The PDK used here is ASAP7 with modified .lib files: the timing, capacitance and power values were changed, while the .lef, .gds and wire RC files are unchanged. All results below are for the modified .lib, and differ from what the original PDK gives.

<file path="config.mk">
export PLATFORM = asap7
export DESIGN_NAME = fetch_unit
export DESIGN_NICKNAME = d
export VERILOG_FILES = /design/src/rtl/fetch_unit.sv
export SDC_FILE = /design/constraint.sdc
export NUM_CORES = 1
export LEC_CHECK = 0
export ABC_AREA = 1
export BUFFER_PORTS_ARGS = -buffer_cell BUFx2_ASAP7_75t_R
export CELL_PAD_IN_SITES_DETAIL_PLACEMENT = 0
export CELL_PAD_IN_SITES_GLOBAL_PLACEMENT = 1
export CORE_MARGIN = 2
export CORE_UTILIZATION = 44
export CORNER = TC
export DETAILED_ROUTE_END_ITERATION = 10
export PLACE_DENSITY_LB_ADDON = 0.1
export SLEW_MARGIN = 10
export SYNTH_ARGS = -nofsm -noshare
export SYNTH_HDL_FRONTEND = slang
export SYNTH_SLANG_ARGS = --single-unit
export TC_NLDM_LIB_FILES = /design/modified/asap7sc7p5t_AO_RVT_TT_nldm_211120.lib /design/modified/asap7sc7p5t_INVBUF_RVT_TT_nldm_220122.lib /design/modified/asap7sc7p5t_OA_RVT_TT_nldm_211120.lib /design/modified/asap7sc7p5t_SIMPLE_RVT_TT_nldm_211120.lib /design/modified/asap7sc7p5t_SEQ_RVT_TT_nldm_220123.lib
</file>
<file path="constraint.sdc">
# times in ps, capacitances in fF
create_clock -name clk -period 445 [get_ports clk]
set_input_delay 133.5 -clock clk [delete_from_list [all_inputs] [get_ports clk]]
set_output_delay 133.5 -clock clk [all_outputs]
set_load 2 [all_outputs]
</file>
<file path="src/rtl/fetch_unit.sv">
`default_nettype none
// ============================================================================
// Module   : fetch_unit
// Brief    : Instruction-fetch stage. Owns PCF and the IF/ID register, issues
//            one instruction-memory request at a time over a valid/ready
//            channel, buffers a response that lands during a decode stall,
//            drops responses made stale by a redirect, and loads bubbles into
//            IF/ID when memory is slow.
// Revision : 1.0 - initial release
// ============================================================================
module fetch_unit #(
  parameter int              XLEN      = 32,
  parameter logic [XLEN-1:0] RESET_PC  = '0,
  parameter logic [31:0]     NOP_INSTR = 32'h0000_0013
) (
  input  logic            clk,
  input  logic            rst,
  input  logic            stallF,
  input  logic            stallD,
  input  logic            flushD,
  input  logic            PCSrcE,
  input  logic [XLEN-1:0] PCTargetE,
  output logic            imem_req_valid,
  output logic [XLEN-1:0] imem_req_addr,
  input  logic            imem_req_ready,
  input  logic            imem_rsp_valid,
  input  logic [31:0]     imem_rsp_data,
  output logic [31:0]     InstrD,
  output logic [XLEN-1:0] PCD,
  output logic [XLEN-1:0] PCPlus4D,
  output logic            ValidD,
  output logic            bubbleD
);

  localparam logic [XLEN-1:0] c_pc_step = XLEN'(4);

  // REQ: may issue a request; WAIT: one request outstanding;
  // FULL: response captured in r_buf_q while decode is stalled.
  typedef enum logic [1:0] {
    S_REQ  = 2'd0,
    S_WAIT = 2'd1,
    S_FULL = 2'd2
  } state_t;

  state_t          r_state;
  logic [XLEN-1:0] r_pcf;
  logic [XLEN-1:0] r_pc_q;
  logic [31:0]     r_buf_q;
  logic            r_discard_q;

  logic [31:0]     r_instr_d;
  logic [XLEN-1:0] r_pc_d;
  logic [XLEN-1:0] r_pc_plus4_d;
  logic            r_valid_d;
  logic            r_bubble_d;

  logic            w_req_valid;
  logic            w_hs;
  logic            w_deliver_ok;
  logic            w_rsp_good;
  logic            w_deliver;
  logic [31:0]     w_deliver_instr;

  // A redirect or a stalled PC suppresses issue; rst gates the request so a
  // reset cycle never starts a transaction.
  assign w_req_valid     = (r_state == S_REQ) & ~stallF & ~PCSrcE & ~rst;
  assign w_hs            = w_req_valid & imem_req_ready;
  assign w_deliver_ok    = ~stallD & ~flushD & ~PCSrcE;
  assign w_rsp_good      = (r_state == S_WAIT) & imem_rsp_valid & ~r_discard_q;
  assign w_deliver       = (w_rsp_good | (r_state == S_FULL)) & w_deliver_ok;
  assign w_deliver_instr = (r_state == S_FULL) ? r_buf_q : imem_rsp_data;

  assign imem_req_valid  = w_req_valid;
  assign imem_req_addr   = r_pcf;

  // Fetch control: PC update, request tracking, stale-response and buffer handling.
  always_ff @(posedge clk) begin
    if (rst) begin
      r_state     <= S_REQ;
      r_pcf       <= RESET_PC;
      r_pc_q      <= '0;
      r_buf_q     <= NOP_INSTR;
      r_discard_q <= 1'b0;
    end else begin
      if (PCSrcE) begin
        r_pcf <= PCTargetE;
      end else if (w_hs) begin
        r_pcf <= r_pcf + c_pc_step;
      end

      case (r_state)
        S_REQ: begin
          if (w_hs) begin
            r_pc_q      <= r_pcf;
            r_discard_q <= 1'b0;
            r_state     <= S_WAIT;
          end
        end
        S_WAIT: begin
          if (imem_rsp_valid) begin
            // Every response ends the transaction; only a live one that
            // meets a decode stall (and no redirect) is kept.
            r_discard_q <= 1'b0;
            if (!r_discard_q && !w_deliver_ok && stallD && !PCSrcE) begin
              r_buf_q <= imem_rsp_data;
              r_state <= S_FULL;
            end else begin
              r_state <= S_REQ;
            end
          end else if (PCSrcE) begin
            // Response still in flight belongs to the old path.
            r_discard_q <= 1'b1;
          end
        end
        S_FULL: begin
          if (!stallD || PCSrcE) begin
            r_state <= S_REQ;
          end
        end
        default: r_state <= S_REQ;
      endcase
    end
  end

  // IF/ID register: flush beats stall; no delivery means a starvation bubble.
  always_ff @(posedge clk) begin
    if (rst) begin
      r_instr_d    <= NOP_INSTR;
      r_pc_d       <= '0;
      r_pc_plus4_d <= c_pc_step;
      r_valid_d    <= 1'b0;
      r_bubble_d   <= 1'b0;
    end else if (flushD) begin
      r_instr_d    <= NOP_INSTR;
      r_valid_d    <= 1'b0;
      r_bubble_d   <= 1'b0;
    end else if (stallD) begin
      r_instr_d    <= r_instr_d;
    end else if (w_deliver) begin
      r_instr_d    <= w_deliver_instr;
      r_pc_d       <= r_pc_q;
      r_pc_plus4_d <= r_pc_q + c_pc_step;
      r_valid_d    <= 1'b1;
      r_bubble_d   <= 1'b0;
    end else begin
      r_instr_d    <= NOP_INSTR;
      r_valid_d    <= 1'b0;
      r_bubble_d   <= 1'b1;
    end
  end

  assign InstrD   = r_instr_d;
  assign PCD      = r_pc_d;
  assign PCPlus4D = r_pc_plus4_d;
  assign ValidD   = r_valid_d;
  assign bubbleD  = r_bubble_d;

endmodule
`default_nettype wire

</file>
<file path="asap7_excerpts/config.mk">
# Excerpt of asap7/config.mk
# A value set with ?= is a default, which the design's own settings replace.
export DONT_USE_CELLS          = *x1p*_ASAP7* *xp*_ASAP7*
export DONT_USE_CELLS          += SDF* ICG*
export PLACE_DENSITY ?= 0.60
export MIN_ROUTING_LAYER       ?= M2
export MIN_CLK_ROUTING_LAYER   ?= M4
export MAX_ROUTING_LAYER       ?= M7
</file>
<file path="asap7_excerpts/tech.lef">
# Excerpt of asap7/lef/asap7_tech_1x_201209.lef
LAYER M2
  TYPE ROUTING ;
  DIRECTION HORIZONTAL ;
  WIDTH 0.018 ;
  PITCH 0.045 0.036 ;
END M2
LAYER M3
  TYPE ROUTING ;
  DIRECTION VERTICAL ;
  PITCH 0.036 ;
  WIDTH 0.018 ;
END M3
LAYER M4
  TYPE ROUTING ;
  DIRECTION HORIZONTAL ;
  PITCH 0.048 ;
  WIDTH 0.024 ;
END M4
LAYER M5
  TYPE ROUTING ;
  DIRECTION VERTICAL ;
  PITCH 0.048 ;
  WIDTH 0.024 ;
END M5
LAYER M6
  TYPE ROUTING ;
  DIRECTION HORIZONTAL ;
  PITCH 0.064 ;
  WIDTH 0.032 ;
END M6
LAYER M7
  TYPE ROUTING ;
  DIRECTION VERTICAL ;
  PITCH 0.064 ;
  WIDTH 0.032 ;
  TYPE ROUTING ;
  DIRECTION VERTICAL ;
END M7
# Excerpt of asap7/lef/asap7sc7p5t_28_R_1x_220121a.lef
SITE asap7sc7p5t
  CLASS CORE ;
  SIZE 0.054 BY 0.270 ;
END asap7sc7p5t
</file>
<file path="asap7_excerpts/setRC.tcl">
# Excerpt of asap7/setRC.tcl
# Resistance in kohm and capacitance in fF, per um of wire. Final timing uses extracted values instead.
set_layer_rc -layer M2 -resistance 4.62311E-02 -capacitance 1.84542E-01
set_layer_rc -layer M3 -resistance 3.63251E-02 -capacitance 1.53955E-01
set_layer_rc -layer M4 -resistance 2.03083E-02 -capacitance 1.89434E-01
set_layer_rc -layer M5 -resistance 1.93005E-02 -capacitance 1.71593E-01
set_layer_rc -layer M6 -resistance 1.18619E-02 -capacitance 1.76146E-01
set_layer_rc -layer M7 -resistance 1.25311E-02 -capacitance 1.47030E-01
set_wire_rc -signal -resistance 3.23151E-02 -capacitance 1.73323E-01
set_wire_rc -clock -resistance 5.13971E-02 -capacitance 1.44549E-01
</file>
<file path="asap7_excerpts/modified/cells.lib">
/* Modified .lib (not the original ASAP7 values) */
/* An excerpt, not the whole library; the values are the modified ones that the flow read. It holds,
   for a selection of cell families, the type with the most instances after synthesis (run 1). Some
   cells of the worst setup path after layout (run 1) are included. Delay tables are given for some
   arcs of that path, cut to the rows and columns near its slews and loads. The other tables are
   samples, cut to their first index points. All files have the units and conditions of the first.
   Other cells, attributes and tables are omitted. */
/* /design/modified/asap7sc7p5t_AO_RVT_TT_nldm_211120.lib (modified) */
library (asap7sc7p5t_AO_RVT_TT_nldm_211120) {
  delay_model : table_lookup;
  capacitive_load_unit (1,ff);
  leakage_power_unit : "1pW";
  time_unit : "1ps";
  voltage_unit : "1V";
  nom_voltage : 0.7;
  lu_table_template (delay_template_7x7_x1) {
    variable_1 : input_net_transition;
    variable_2 : total_output_net_capacitance;
  }
  cell (AO21x1_ASAP7_75t_R) {
    area : 0.08748;
    leakage_power () {
      value : 200.199;
    }
    pin (Y) {
      direction : output;
      function : "(A1 * A2) + (B)";
      timing () {
        related_pin : "A1";
        timing_sense : positive_unate;
        timing_type : combinational;
        cell_rise (delay_template_7x7_x1) {
          index_1 ("5, 10");
          index_2 ("0.72, 1.44, 2.88");
          values ( \
            "24.5696, 29.392, 38.1548", \
            "26.2022, 31.0222, 39.777" \
          );
        }
      }
    }
    pin (A1) {
      direction : input;
      capacitance : 0.689471;
      rise_capacitance : 0.689471;
      fall_capacitance : 0.678874;
    }
    pin (A2) {
      direction : input;
      capacitance : 0.706825;
      rise_capacitance : 0.706825;
      fall_capacitance : 0.706316;
    }
    pin (B) {
      direction : input;
      capacitance : 0.707714;
      rise_capacitance : 0.699992;
      fall_capacitance : 0.707714;
    }
  }
}
/* /design/modified/asap7sc7p5t_INVBUF_RVT_TT_nldm_220122.lib (modified) */
library (asap7sc7p5t_INVBUF_RVT_TT_nldm_211120) {
  lu_table_template (delay_template_7x7_x1) {
    variable_1 : input_net_transition;
    variable_2 : total_output_net_capacitance;
  }
  cell (BUFx2_ASAP7_75t_R) {
    area : 0.0729;
    leakage_power () {
      value : 218.282;
    }
    pin (Y) {
      direction : output;
      function : "A";
    }
    pin (A) {
      direction : input;
      capacitance : 0.603735;
      rise_capacitance : 0.603735;
      fall_capacitance : 0.60368;
    }
  }
  cell (BUFx3_ASAP7_75t_R) {
    area : 0.08748;
    pin (Y) {
      direction : output;
      function : "A";
      timing () {
        related_pin : "A";
        timing_sense : positive_unate;
        timing_type : combinational;
        cell_rise (delay_template_7x7_x1) {
          index_1 ("10, 20, 40");
          index_2 ("1.44, 2.88, 5.76");
          values ( \
            "20.3585, 23.2087, 28.2289", \
            "24.2752, 27.097, 32.0836", \
            "30.4962, 33.4021, 38.4721" \
          );
        }
      }
    }
    pin (A) {
      direction : input;
      capacitance : 0.711437;
      rise_capacitance : 0.711437;
      fall_capacitance : 0.71141;
    }
  }
  cell (INVx1_ASAP7_75t_R) {
    area : 0.04374;
    leakage_power () {
      value : 88.5047;
    }
    pin (Y) {
      direction : output;
      function : "!A";
      timing () {
        related_pin : "A";
        timing_sense : negative_unate;
        timing_type : combinational;
        cell_rise (delay_template_7x7_x1) {
          index_1 ("10, 20, 40, 80");
          index_2 ("0.72, 1.44");
          values ( \
            "10.0913, 13.4744", \
            "13.4481, 17.7116", \
            "18.2003, 24.0104", \
            "24.4572, 32.623" \
          );
        }
      }
    }
    pin (A) {
      direction : input;
      capacitance : 0.843102;
      rise_capacitance : 0.843102;
      fall_capacitance : 0.84272;
    }
  }
}
/* /design/modified/asap7sc7p5t_OA_RVT_TT_nldm_211120.lib (modified) */
library (asap7sc7p5t_OA_RVT_TT_nldm_211120) {
  lu_table_template (delay_template_7x7_x1) {
    variable_1 : input_net_transition;
    variable_2 : total_output_net_capacitance;
  }
  cell (OAI21x1_ASAP7_75t_R) {
    area : 0.11664;
    leakage_power () {
      value : 138.684;
    }
    pin (Y) {
      direction : output;
      function : "(!A1 * !A2) + (!B)";
      timing () {
        related_pin : "A1";
        timing_sense : negative_unate;
        timing_type : combinational;
        cell_rise (delay_template_7x7_x1) {
          index_1 ("5, 10, 20");
          index_2 ("0.72, 1.44");
          values ( \
            "11.6747, 14.895", \
            "13.3889, 16.6415", \
            "16.9446, 20.366" \
          );
        }
      }
    }
    pin (A1) {
      direction : input;
      capacitance : 1.19027;
      rise_capacitance : 1.19027;
      fall_capacitance : 1.17384;
    }
    pin (A2) {
      direction : input;
      capacitance : 1.01917;
      rise_capacitance : 1.01917;
      fall_capacitance : 1.01909;
    }
    pin (B) {
      direction : input;
      capacitance : 1.33824;
      rise_capacitance : 1.33595;
      fall_capacitance : 1.33824;
    }
  }
}
/* /design/modified/asap7sc7p5t_SIMPLE_RVT_TT_nldm_211120.lib (modified) */
library (asap7sc7p5t_SIMPLE_RVT_TT_nldm_211120) {
  lu_table_template (delay_template_7x7_x1) {
    variable_1 : input_net_transition;
    variable_2 : total_output_net_capacitance;
  }
  power_lut_template (power_template_7x7_x1) {
    variable_1 : input_transition_time;
    variable_2 : total_output_net_capacitance;
  }
  cell (AND2x2_ASAP7_75t_R) {
    area : 0.08748;
    leakage_power () {
      value : 214.194;
    }
    pin (Y) {
      direction : output;
      function : "(A * B)";
      timing () {
        related_pin : "A";
        timing_sense : positive_unate;
        timing_type : combinational;
        cell_rise (delay_template_7x7_x1) {
          index_1 ("5, 10, 20");
          index_2 ("1.44, 2.88, 5.76");
          values ( \
            "29.2362, 34.6273, 43.9939", \
            "31.0586, 36.4335, 45.8361", \
            "34.5319, 39.8976, 49.2762" \
          );
        }
      }
    }
    pin (A) {
      direction : input;
      capacitance : 0.483326;
      rise_capacitance : 0.483326;
      fall_capacitance : 0.470103;
    }
    pin (B) {
      direction : input;
      capacitance : 0.526322;
      rise_capacitance : 0.526025;
      fall_capacitance : 0.526322;
    }
  }
  cell (NAND2x1_ASAP7_75t_R) {
    area : 0.08748;
    leakage_power () {
      value : 85.7614;
    }
    pin (Y) {
      direction : output;
      function : "(!A) + (!B)";
      internal_power () {
        related_pin : "B";
        rise_power (power_template_7x7_x1) {
          index_1 ("5, 10, 20");
          index_2 ("0.72, 1.44, 2.88");
          values ( \
            "0.190017, 0.197576, 0.203698", \
            "0.182542, 0.188464, 0.195314", \
            "0.175147, 0.179653, 0.186478" \
          );
        }
      }
    }
    pin (A) {
      direction : input;
      capacitance : 1.04959;
      rise_capacitance : 1.04959;
      fall_capacitance : 1.01121;
    }
    pin (B) {
      direction : input;
      capacitance : 1.04975;
      rise_capacitance : 1.04817;
      fall_capacitance : 1.04975;
    }
  }
  cell (NAND2x2_ASAP7_75t_R) {
    area : 0.1458;
    pin (Y) {
      direction : output;
      function : "(!A) + (!B)";
      timing () {
        related_pin : "B";
        timing_sense : negative_unate;
        timing_type : combinational;
        cell_fall (delay_template_7x7_x1) {
          index_1 ("10, 20");
          index_2 ("1.44, 2.88");
          values ( \
            "12.0062, 15.1803", \
            "15.0317, 19.2482" \
          );
        }
      }
    }
    pin (A) {
      direction : input;
      capacitance : 2.03737;
      rise_capacitance : 2.03737;
      fall_capacitance : 1.95839;
    }
    pin (B) {
      direction : input;
      capacitance : 2.16189;
      rise_capacitance : 2.16043;
      fall_capacitance : 2.16189;
    }
  }
  cell (NOR2x1_ASAP7_75t_R) {
    area : 0.08748;
    leakage_power () {
      value : 69.7534;
    }
    pin (Y) {
      direction : output;
      function : "(!A * !B)";
      timing () {
        related_pin : "A";
        timing_sense : negative_unate;
        timing_type : combinational;
        cell_rise (delay_template_7x7_x1) {
          index_1 ("5, 10");
          index_2 ("0.72, 1.44, 2.88");
          values ( \
            "13.3894, 17.437, 25.4109", \
            "15.5586, 19.6382, 27.6535" \
          );
        }
      }
      internal_power () {
        related_pin : "B";
        rise_power (power_template_7x7_x1) {
          index_1 ("5, 10, 20");
          index_2 ("0.72, 1.44");
          values ( \
            "0.255451, 0.260457", \
            "0.247352, 0.255055", \
            "0.241791, 0.245896" \
          );
        }
      }
    }
    pin (A) {
      direction : input;
      capacitance : 1.07146;
      rise_capacitance : 1.03121;
      fall_capacitance : 1.07146;
    }
    pin (B) {
      direction : input;
      capacitance : 1.08838;
      rise_capacitance : 1.08838;
      fall_capacitance : 1.08574;
    }
  }
  cell (OR3x1_ASAP7_75t_R) {
    area : 0.08748;
    leakage_power () {
      value : 171.889;
    }
    pin (Y) {
      direction : output;
      function : "(A) + (B) + (C)";
      timing () {
        related_pin : "C";
        timing_sense : positive_unate;
        timing_type : combinational;
        cell_fall (delay_template_7x7_x1) {
          index_1 ("20, 40");
          index_2 ("1.44, 2.88");
          values ( \
            "41.7052, 48.8159", \
            "46.1731, 53.333" \
          );
        }
      }
    }
    pin (A) {
      direction : input;
      capacitance : 0.621084;
      rise_capacitance : 0.621084;
      fall_capacitance : 0.618883;
    }
    pin (B) {
      direction : input;
      capacitance : 0.580715;
      rise_capacitance : 0.56883;
      fall_capacitance : 0.580715;
    }
    pin (C) {
      direction : input;
      capacitance : 0.581015;
      rise_capacitance : 0.568022;
      fall_capacitance : 0.581015;
    }
  }
  cell (XOR2x2_ASAP7_75t_R) {
    area : 0.16038;
    leakage_power () {
      value : 272.796;
    }
    pin (Y) {
      direction : output;
      function : "(A * !B) + (!A * B)";
      timing () {
        related_pin : "A";
        timing_sense : positive_unate;
        timing_type : combinational;
        when : "!B";
        cell_rise (delay_template_7x7_x1) {
          index_1 ("5, 10, 20");
          index_2 ("1.44, 2.88, 5.76");
          values ( \
            "24.4132, 28.5535, 35.6494", \
            "25.6916, 29.8292, 36.9249", \
            "28.0622, 32.1804, 39.2514" \
          );
        }
      }
    }
    pin (A) {
      direction : input;
      capacitance : 1.03134;
      rise_capacitance : 0.939845;
      fall_capacitance : 1.03134;
    }
    pin (B) {
      direction : input;
      capacitance : 1.08867;
      rise_capacitance : 1.08867;
      fall_capacitance : 1.08006;
    }
  }
}
/* /design/modified/asap7sc7p5t_SEQ_RVT_TT_nldm_220123.lib (modified) */
library (asap7sc7p5t_SEQ_RVT_TT_nldm_220123) {
  lu_table_template (delay_template_7x7) {
    variable_1 : input_net_transition;
    variable_2 : total_output_net_capacitance;
  }
  power_lut_template (passive_power_template_7x1) {
    variable_1 : input_transition_time;
  }
  cell (DFFHQNx1_ASAP7_75t_R) {
    area : 0.2916;
    leakage_power () {
      value : 225.142;
    }
    pin (QN) {
      direction : output;
      function : "IQN";
      timing () {
        related_pin : "CLK";
        timing_sense : non_unate;
        timing_type : rising_edge;
        cell_rise (delay_template_7x7) {
          index_1 ("20, 40");
          index_2 ("0.72, 1.44, 2.88");
          values ( \
            "73.6548, 80.5841, 91.855", \
            "81.324, 88.2564, 99.5353" \
          );
        }
      }
    }
    pin (CLK) {
      direction : input;
      capacitance : 0.455747;
      rise_capacitance : 0.455488;
      fall_capacitance : 0.455747;
      internal_power () {
        when : "(!D * !QN)";
        fall_power (passive_power_template_7x1) {
          index_1 ("5, 10");
          values ( \
            "0.556622, 0.553293" \
          );
        }
      }
    }
    pin (D) {
      direction : input;
      capacitance : 0.536469;
      rise_capacitance : 0.536469;
      fall_capacitance : 0.533478;
    }
    ff (IQN,IQNN) {
      clocked_on : "CLK";
      next_state : "!D";
    }
  }
}
</file>
(results with the modified .lib)
# Use of the excerpt's cells after synthesis (run 1)
[synth_cells_by_type]
columns = ["cell_type", "count", "area_um2"]
rows = [
  ["INVx1", 259, 11.329],
  ["DFFHQNx1", 195, 56.862],
  ["NOR2x1", 169, 14.784],
  ["NAND2x1", 165, 14.434],
  ["OAI21x1", 95, 11.081],
  ["AO21x1", 80, 6.998],
  ["AND2x2", 64, 5.599],
  ["BUFx2", 59, 4.301],
  ["OR3x1", 25, 2.187],
  ["XOR2x2", 22, 3.528],
  ["BUFx3", 11, 0.962],
  ["NAND2x2", 8, 1.166],
  ["types not in the excerpt (18)", 225, 26.550],
  ["all cells", 1377, 159.782],
]

# Worst setup path after layout (run 1), arc by arc
# With extracted wires. A load is pins plus wire; the timer also models wire resistance, so a delay can differ from the table's value at that load.
[layout_path_start]
path_kind = "register to output"
launch_clk_at_ps = 110.9
[layout_path_arcs]
columns = ["cell_type", "pins", "edge_in_out", "wire_delay_in_ps", "in_slew_ps", "fanout", "load_cap_fF", "cell_delay_ps"]
rows = [
  ["DFFHQNx1", "CLK -> QN", "rise -> rise", 0.0, 21.3, 2, 1.51, 81.6],
  ["BUFx3", "A -> Y", "rise -> rise", 0.1, 35.9, 2, 3.01, 32.2],
  ["NAND2x2", "B -> Y", "rise -> fall", 0.4, 16.7, 2, 2.25, 16.1],
  ["OR3x1", "C -> Y", "fall -> fall", 0.3, 21.6, 2, 1.80, 43.8],
  ["INVx1", "A -> Y", "fall -> rise", 0.1, 23.5, 1, 0.77, 14.6],
  ["BUFx3", "A -> Y", "rise -> rise", 0.0, 15.7, 1, 2.27, 24.1],
]
[layout_capture]
arrival_ps = 324.5
t_required_ps = 311.5
setup_slack_ps = -13.0

(results with the modified .lib)
==> key figures, run 1 <==
Synth
  – #FFs+latches synth: 195
  – Syn Area/Cell: 0.1160 µm²
  – Seq/Total Area, Yosys: 35.59%
  – Yosys warns: 1
  – Syn nets: 1449
  – Largest area contributor in the netlist: DFFHQNx1
  – Synthesized area: 159.8 µm²
  – Dominant cells by area after synthesis: DFFHQNx1, NOR2x1, NAND2x1
  – Number of distinct library cells after synthesis: 30
  – Gate Count Post-Synth: 1377
  – Yosys top cell area share: 35.59%

Die
  – FP Rows: 69
  – Starting density of the core: 45.25%
  – IO Count: 203
  – Core area: 353.1 µm²
  – Chip height: 23.06 µm
  – DIE AREA: 531.6 µm²
  – Die width: 23.06 µm

Status
  – Status: finished with violations
  – Failing checks: setup timing

Route
  – Vias per Instance: 6.581
  – DRC Markers: 0
  – ANT nets after route: 0
  – Drt first pass iters: 4
  – Via Count: 11660
  – Routed WL: 3876 µm
  – Starting DRT DRC Count: 166
  – Wire per inst: 2.189 µm

Critical path
  – Reg2Reg Depth: 10
  – Worst reg2reg setup slack: 20 ps
  – Kind of critical path: reg -> out
  – CP required: 312 ps
  – CP max FO: 2
  – CP Launch Type: flip-flop
  – CP Capture Type: output port
  – Critical Path AT: 325 ps

Final layout
  – Commonest non-fill, non-tap cell in the layout: INVx1
  – Most frequent cells in the layout: INVx1, BUFx2, DFFHQNx1
  – Register Area: 56.89 µm²
  – Fin nets: 1693
  – Share of layout cells above drive strength 1: 36.68%
  – Finished Cell Area: 188.4 µm²
  – Multi-input logic area: 84.99 µm²
  – Fill count: 2066
  – N_diodes: 0
  – Layout area overhead: 17.90%

STA
  – Setup Viol. Count Final: 1
  – Max-slew headroom: 52.74%
  – Fin Clk Skew: 7.952 ps
  – Worst slew pin tran: 151.2 ps
  – Final Critical Period: 458.0 ps
  – Hold Fails Final Rpt: 0
  – Fin crit share: 102.9%
  – Achievable Freq: 2.183 GHz
  – Slack of the critical path: -13.04 ps
  – Slew Limit Fails: 0
  – Unrepaired setup endpoints after global routing: true

Global route
  – Vias in the first global route: 10780
  – Tot GR Track Use: 8.758%
  – Overflow after GRT: 0
  – First-pass GRT wire length: 5916 µm
  – Largest net degree at the start of global routing: 66

Placed design
  – Pre-CTS setup slack: 3.384 ps
  – # port buffers: 202
  – Final GP Congestion: 0.5641
  – Placed inst area: 180.9 µm²
  – DP Wirelength: 3092 µm

Job
  – Max-Cap Viols: 0

Min path
  – Worst Hold Class: in -> reg
  – Cell depth of the worst hold path: 2

Clock tree
  – CTS tree: done
  – Skew-Pair Late Insertion Delay: 113 ps
  – Clock sink count: 195
  – CTS H-tree depth: 4
  – CTS Buffer Depth: 2
  – Root Buffer: BUFx4
  – CTS clk-pin slew, worst paths: 22 ps
  – TritonCTS buffer count: 17

Power and ir drop
  – Leakage: 235.2 nW
  – Max rail drop VDD: 2.232 mV
  – Pwr Density: 5640 nW/µm²
==> critical path, cell delays in order (launching register included) <==
cell and delay (ps):
DFFHQNx1 82, BUFx3 32, NAND2x2 16, OR3x1 44, INVx1 15, BUFx3 24
==> worst paths after layout <==
check,from,end
min,PCTargetE[1],imem_req_addr[1]
min reg2reg,PCPlus4D[2],PCPlus4D[2]
max reg2reg,r_state[0],PCPlus4D[31]
max,r_state[1],imem_req_valid
==> stage by stage <==
stage                     hold WS (ps)  instances  setup TNS [ps]  power, mW  util, %
after floorplan                  72.75       1377               0     0.6205        -
after global placement           74.48       1722               0     0.6563    51.24
after detailed placement         76.92       1722               0     0.6565    51.24
after CTS                        47.21       1758          -17.22      1.068    53.00
after global routing             44.84       1771          -29.22      1.091    53.35
final                            52.39       1771          -13.04      1.062    53.35
==> report_power, final <==
group,switching [mW],total (mW),internal [mW]
clock,0.189,0.425,0.236
sequential,0.0113,0.523,0.512
combinational,0.0676,0.115,0.0471
total,0.268,1.06,0.794
==> final cells by class <==
class / instances / area share, %
multi-input combinational: 840 / 45.11
timing repair buffer: 302 / 13.24
tap: 138 / 2.136
sequential: 195 / 30.20
clock inverter: 4 / 0.1238
inverter: 265 / 6.253
clock buffer: 27 / 2.933
==> per-layer routing <==
layer | part of all wire, % | track usage (%) | vias to the layer above | routed length [µm]
M1 | - | - | 4777 | -
M2 | 43 | 20.41 | 6255 | 1661
M3 | 45 | 16.25 | 462 | 1726
M4 | 8.0 | 3.231 | 161 | 311
M5 | 4.5 | 2.971 | 0 | 176
M6 | 0 | 0 | 0 | 0
M7 | 0 | 0 | - | 0
==> registers in the layout, indices dropped and copies added (netlist names) <==
| register | count |
|---|---|
| bubbleD | 1 |
| imem_req_addr | 32 |
| PCD | 32 |
| PCPlus4D | 30 |
| r_pc_q | 32 |
| r_buf_q | 32 |
| r_state | 2 |
| InstrD | 32 |
| r_discard_q | 1 |
| ValidD | 1 |
==> kinds of logic (layout without fill, tap and decap cells) <==
kind of cell	count (synthesis)	count (layout)	share of synthesized area [%]
AO/OA/AOI/OAI	343	343	23.31
AND/OR/NAND/NOR	475	475	27.67
buffers and inverters	342	598	11.22
XOR/XNOR	22	22	2.208
flip-flops	195	195	35.59
==> timing repair <==
item                                    CTS  global route
endpoints found under the setup margin    2            13
hold buffers                              0             0
setup buffers                             5            13
gates cloned                              0             0
gates resized for setup                   2             3
pin swaps                                 1             1
==> synth_stat cells, drive strengths merged <==
library cell  number
OAI21             95
AO22               1
NOR3               9
NAND3             11
INV              265
AOI21              9
AOI211             5
OR3               26
BUF               77
DFFHQN           195
AND2              64
OAI22              9
AO21              80
NOR2             176
OR2                7
NAND2            173
OR4                3
OA211             76
OA21              68
AND3               6
XOR2              22
No activity file was read; power rests on OpenSTA's default activity.
==> inputs of run 2 (changes only) <==
CELL_PAD_IN_SITES_DETAIL_PLACEMENT = 1   (was 0)
CELL_PAD_IN_SITES_GLOBAL_PLACEMENT = 2   (was 1)
CORE_UTILIZATION = 36   (was 44)
SLEW_MARGIN = default   (was 10)
clock period = 520 ps   (was 445 ps; I/O delays follow)
(results with the modified .lib)
==> key figures, run 2 (synthesis gave the netlist of run 1 again) <==
STA
  – Achievable Freq: 2.015 GHz
  – Setup Viol. Count Final: 0 (-1)
  – Fin crit share: 95.43%
  – Hold Fails Final Rpt: 0 (unchanged)
  – Worst slew pin tran: 158.3 ps (+7.097 ps)
  – Final Critical Period: 496.2 ps
  – Slew Limit Fails: 0 (unchanged)
  – Fin Clk Skew: 9.339 ps (+1.387 ps)
  – Max-slew headroom: 50.53% (-2.2 points)
  – Fin Setup TNS: 0 ps (+13.04 ps)
  – Unrepaired setup endpoints after global routing: false

Route
  – DRC Markers: 0 (unchanged)
  – Drt first pass iters: 3 (-1)
  – Wire per inst: 2.401 µm (+9.7%)
  – Via Count: 11470 (-1.6%)
  – ANT nets after route: 0 (unchanged)
  – Vias per Instance: 6.643 (+0.94%)
  – Starting DRT DRC Count: 247 (+49%)
  – Routed WL: 4144 µm (+6.9%)

Critical path
  – Crit-path slowest cell: DFFHQNx2
  – CP Capture Type: output port
  – Worst R2R End: PCPlus4D[20]
  – Worst path max stage delay: 108 ps (+26 ps)
  – Worst r2r src: r_state[0]
  – CP Launch Type: flip-flop
  – CP max FO: 4 (+2)
  – Worst setup startpoint: r_state[0]
  – CP required: 364 ps (+52 ps)
  – Worst reg2reg setup slack: 52 ps (+32 ps)
  – Critical Path AT: 340 ps (+16 ps)
  – Kind of critical path: reg -> out
  – Sequence of cells on the critical path: NAND2x2 > OR3x1 > INVx1 > BUFx2
  – Reg2Reg Depth: 10 (unchanged)
  – Crit path to: imem_req_valid

Final layout
  – Finished Layout Cells: 1726 (-2.5%)
  – Fin nets: 1631 (-3.7%)
  – Layout area overhead: 15.05%
  – Share of layout cells above drive strength 1: 34.16% (-2.5 points)
  – Most frequent cells in the layout: INVx1, BUFx2, DFFHQNx1
  – Multi-input logic area: 84.99 µm² (unchanged)
  – N_diodes: 0 (unchanged)
  – Register Area: 56.89 µm² (unchanged)
  – Fill count: 2924 (+42%)
  – Commonest non-fill, non-tap cell in the layout: INVx1
  – Finished Cell Area: 183.8 µm² (-2.4%)

Placed design
  – Final GP Congestion: 0.5568 (-1.3%)
  – DP Wirelength: 3244 µm (+4.9%)
  – Placed inst area: 176.6 µm² (-2.4%)
  – Placed cells: 1688 (-2.0%)
  – # port buffers: 202 (unchanged)

Die
  – FP Rows: 77 (+12%)
  – Chip height: 25.07 µm (+8.7%)
  – Starting density of the core: 36.59% (-8.7 points)
  – Core area: 436.7 µm² (+24%)
  – Die width: 25.07 µm (+8.7%)
  – IO Count: 203 (unchanged)
  – DIE AREA: 628.4 µm² (+18%)

Clock tree
  – CTS clk-pin slew, worst paths: 22 ps (about the same)
  – Skew-Pair Late Insertion Delay: 119 ps (+6 ps)
  – CTS Hold Bufs: 0 (unchanged)
  – Clock sink count: 195 (unchanged)
  – CTS H-tree depth: 4 (unchanged)
  – Root Buffer: BUFx4
  – CTS tree: done
  – TritonCTS buffer count: 17 (unchanged)
  – CTS Buffer Depth: 2 (unchanged)

Power and ir drop
  – Leakage: 218.5 nW (-7.1%)
  – Logic pwr share: 9.3% (-1.5 points)
  – Switching share of total power: 25.11% (-0.10 points)
  – Reg power frac: 47.6% (-1.6 points)
  – Max rail drop VDD: 2.536 mV (+14%)
  – Internal power: 0.7094 mW (-11%)
  – Psw: 0.2380 mW (-11%)
  – Pwr Density: 5155 nW/µm² (-8.6%)
  – Clock power frac: 43.1% (+3.1 points)

Status
  – Status: complete, no violations

Global route
  – Vias in the first global route: 10780 (+0.019%)
  – Overflow after GRT: 0 (unchanged)
  – Largest net degree at the start of global routing: 98 (+48%)
  – First-pass GRT wire length: 6231 µm (+5.3%)
  – Tot GR Track Use: 8.054% (-0.70 points)

Min path
  – Cell depth of the worst hold path: 2 (unchanged)
  – Worst Hold Class: in -> reg

Job
  – Max-Cap Viols: 0 (unchanged)
run 2: cell count changes in the layout (fill, tap and decap cells not counted):
cell | previous run | this run
BUFx24 | 2 | 5
BUFx3 | 77 | 26
BUFx8 | 3 | 2
INVx1 | 256 | 257
BUFx6f | 23 | 11
INVx5 | 0 | 1
INVx2 | 10 | 7
INVx3 | 2 | 3
run 2: metal layers:
layer,wire length (µm),GRT usage (%),vias up
M1,-,-,4654
M2,1833,19.15,6223
M3,1826,14.72,439
M4,321,3.464,150
M5,162,2.241,0
M6,0,0,0
M7,0,0,-
run 2: power groups by stage:
| stage | Clock [mW] | Combinational, mW | Sequential (mW) |
|---|---|---|---|
| finish | 0.409 | 0.0879 | 0.451 |
| global route | 0.431 | 0.0937 | 0.451 |
| CTS | 0.416 | 0.0894 | 0.451 |
| detailed placement | 0 | 0.0891 | 0.469 |
| global placement | 0 | 0.0890 | 0.469 |
| floorplan | 0 | 0.0650 | 0.466 |
run 2: how the worst min path moves through the flow:
| stage | start | end | slack (ps) |
|---|---|---|---|
| 2_1_floorplan | PCPlus4D[2] | PCPlus4D[2] | 73 |
| 3_3_place_gp | PCPlus4D[2] | PCPlus4D[2] | 75 |
| 3_5_place_dp | PCPlus4D[2] | PCPlus4D[2] | 75 |
| 4_1_cts | rst | imem_req_addr[23] | 59 |
| 5_1_grt | rst | imem_req_addr[21] | 56 |
| 6_report | rst | imem_req_addr[21] | 66 |
run 2: timing repair:
item                       in CTS  in global routing
pin swaps                       0                  1
hold endpoints to repair        0                  0
setup endpoints to repair       1                  1
setup buffers                   0                  6
gates resized for setup         2                  0
run 2: worst max-delay path: cells and delay by family (launching register included):
family	cells	cell delay (ps)
flops	1	108
simple gates	2	74
buf+inv	2	40
run 2: cell type report:
type                            count  area share (%)
Clock buffer                       28           3.458
Clock inverter                      4          0.1507
Inverter                          265           6.409
Multi-Input combinational cell    840           46.23
Sequential cell                   195           30.95
Tap cell                          154           2.443
Timing Repair Buffer              240           10.36
run 2: per-stage QoR:
| step | setup WS [ps] | hold WS, ps | power [mW] | util, % |
|---|---|---|---|---|
| floorplan | 67.58 | 72.75 | 0.5310 | - |
| global placement | 26.63 | 74.88 | 0.5581 | 40.45 |
| CTS | 0.7840 | 58.64 | 0.9565 | 41.97 |
| detailed placement | 23.81 | 74.87 | 0.5582 | 40.45 |
| global route | 1.200 | 55.68 | 0.9763 | 42.09 |
| finish | 23.79 | 65.67 | 0.9476 | 42.09 |
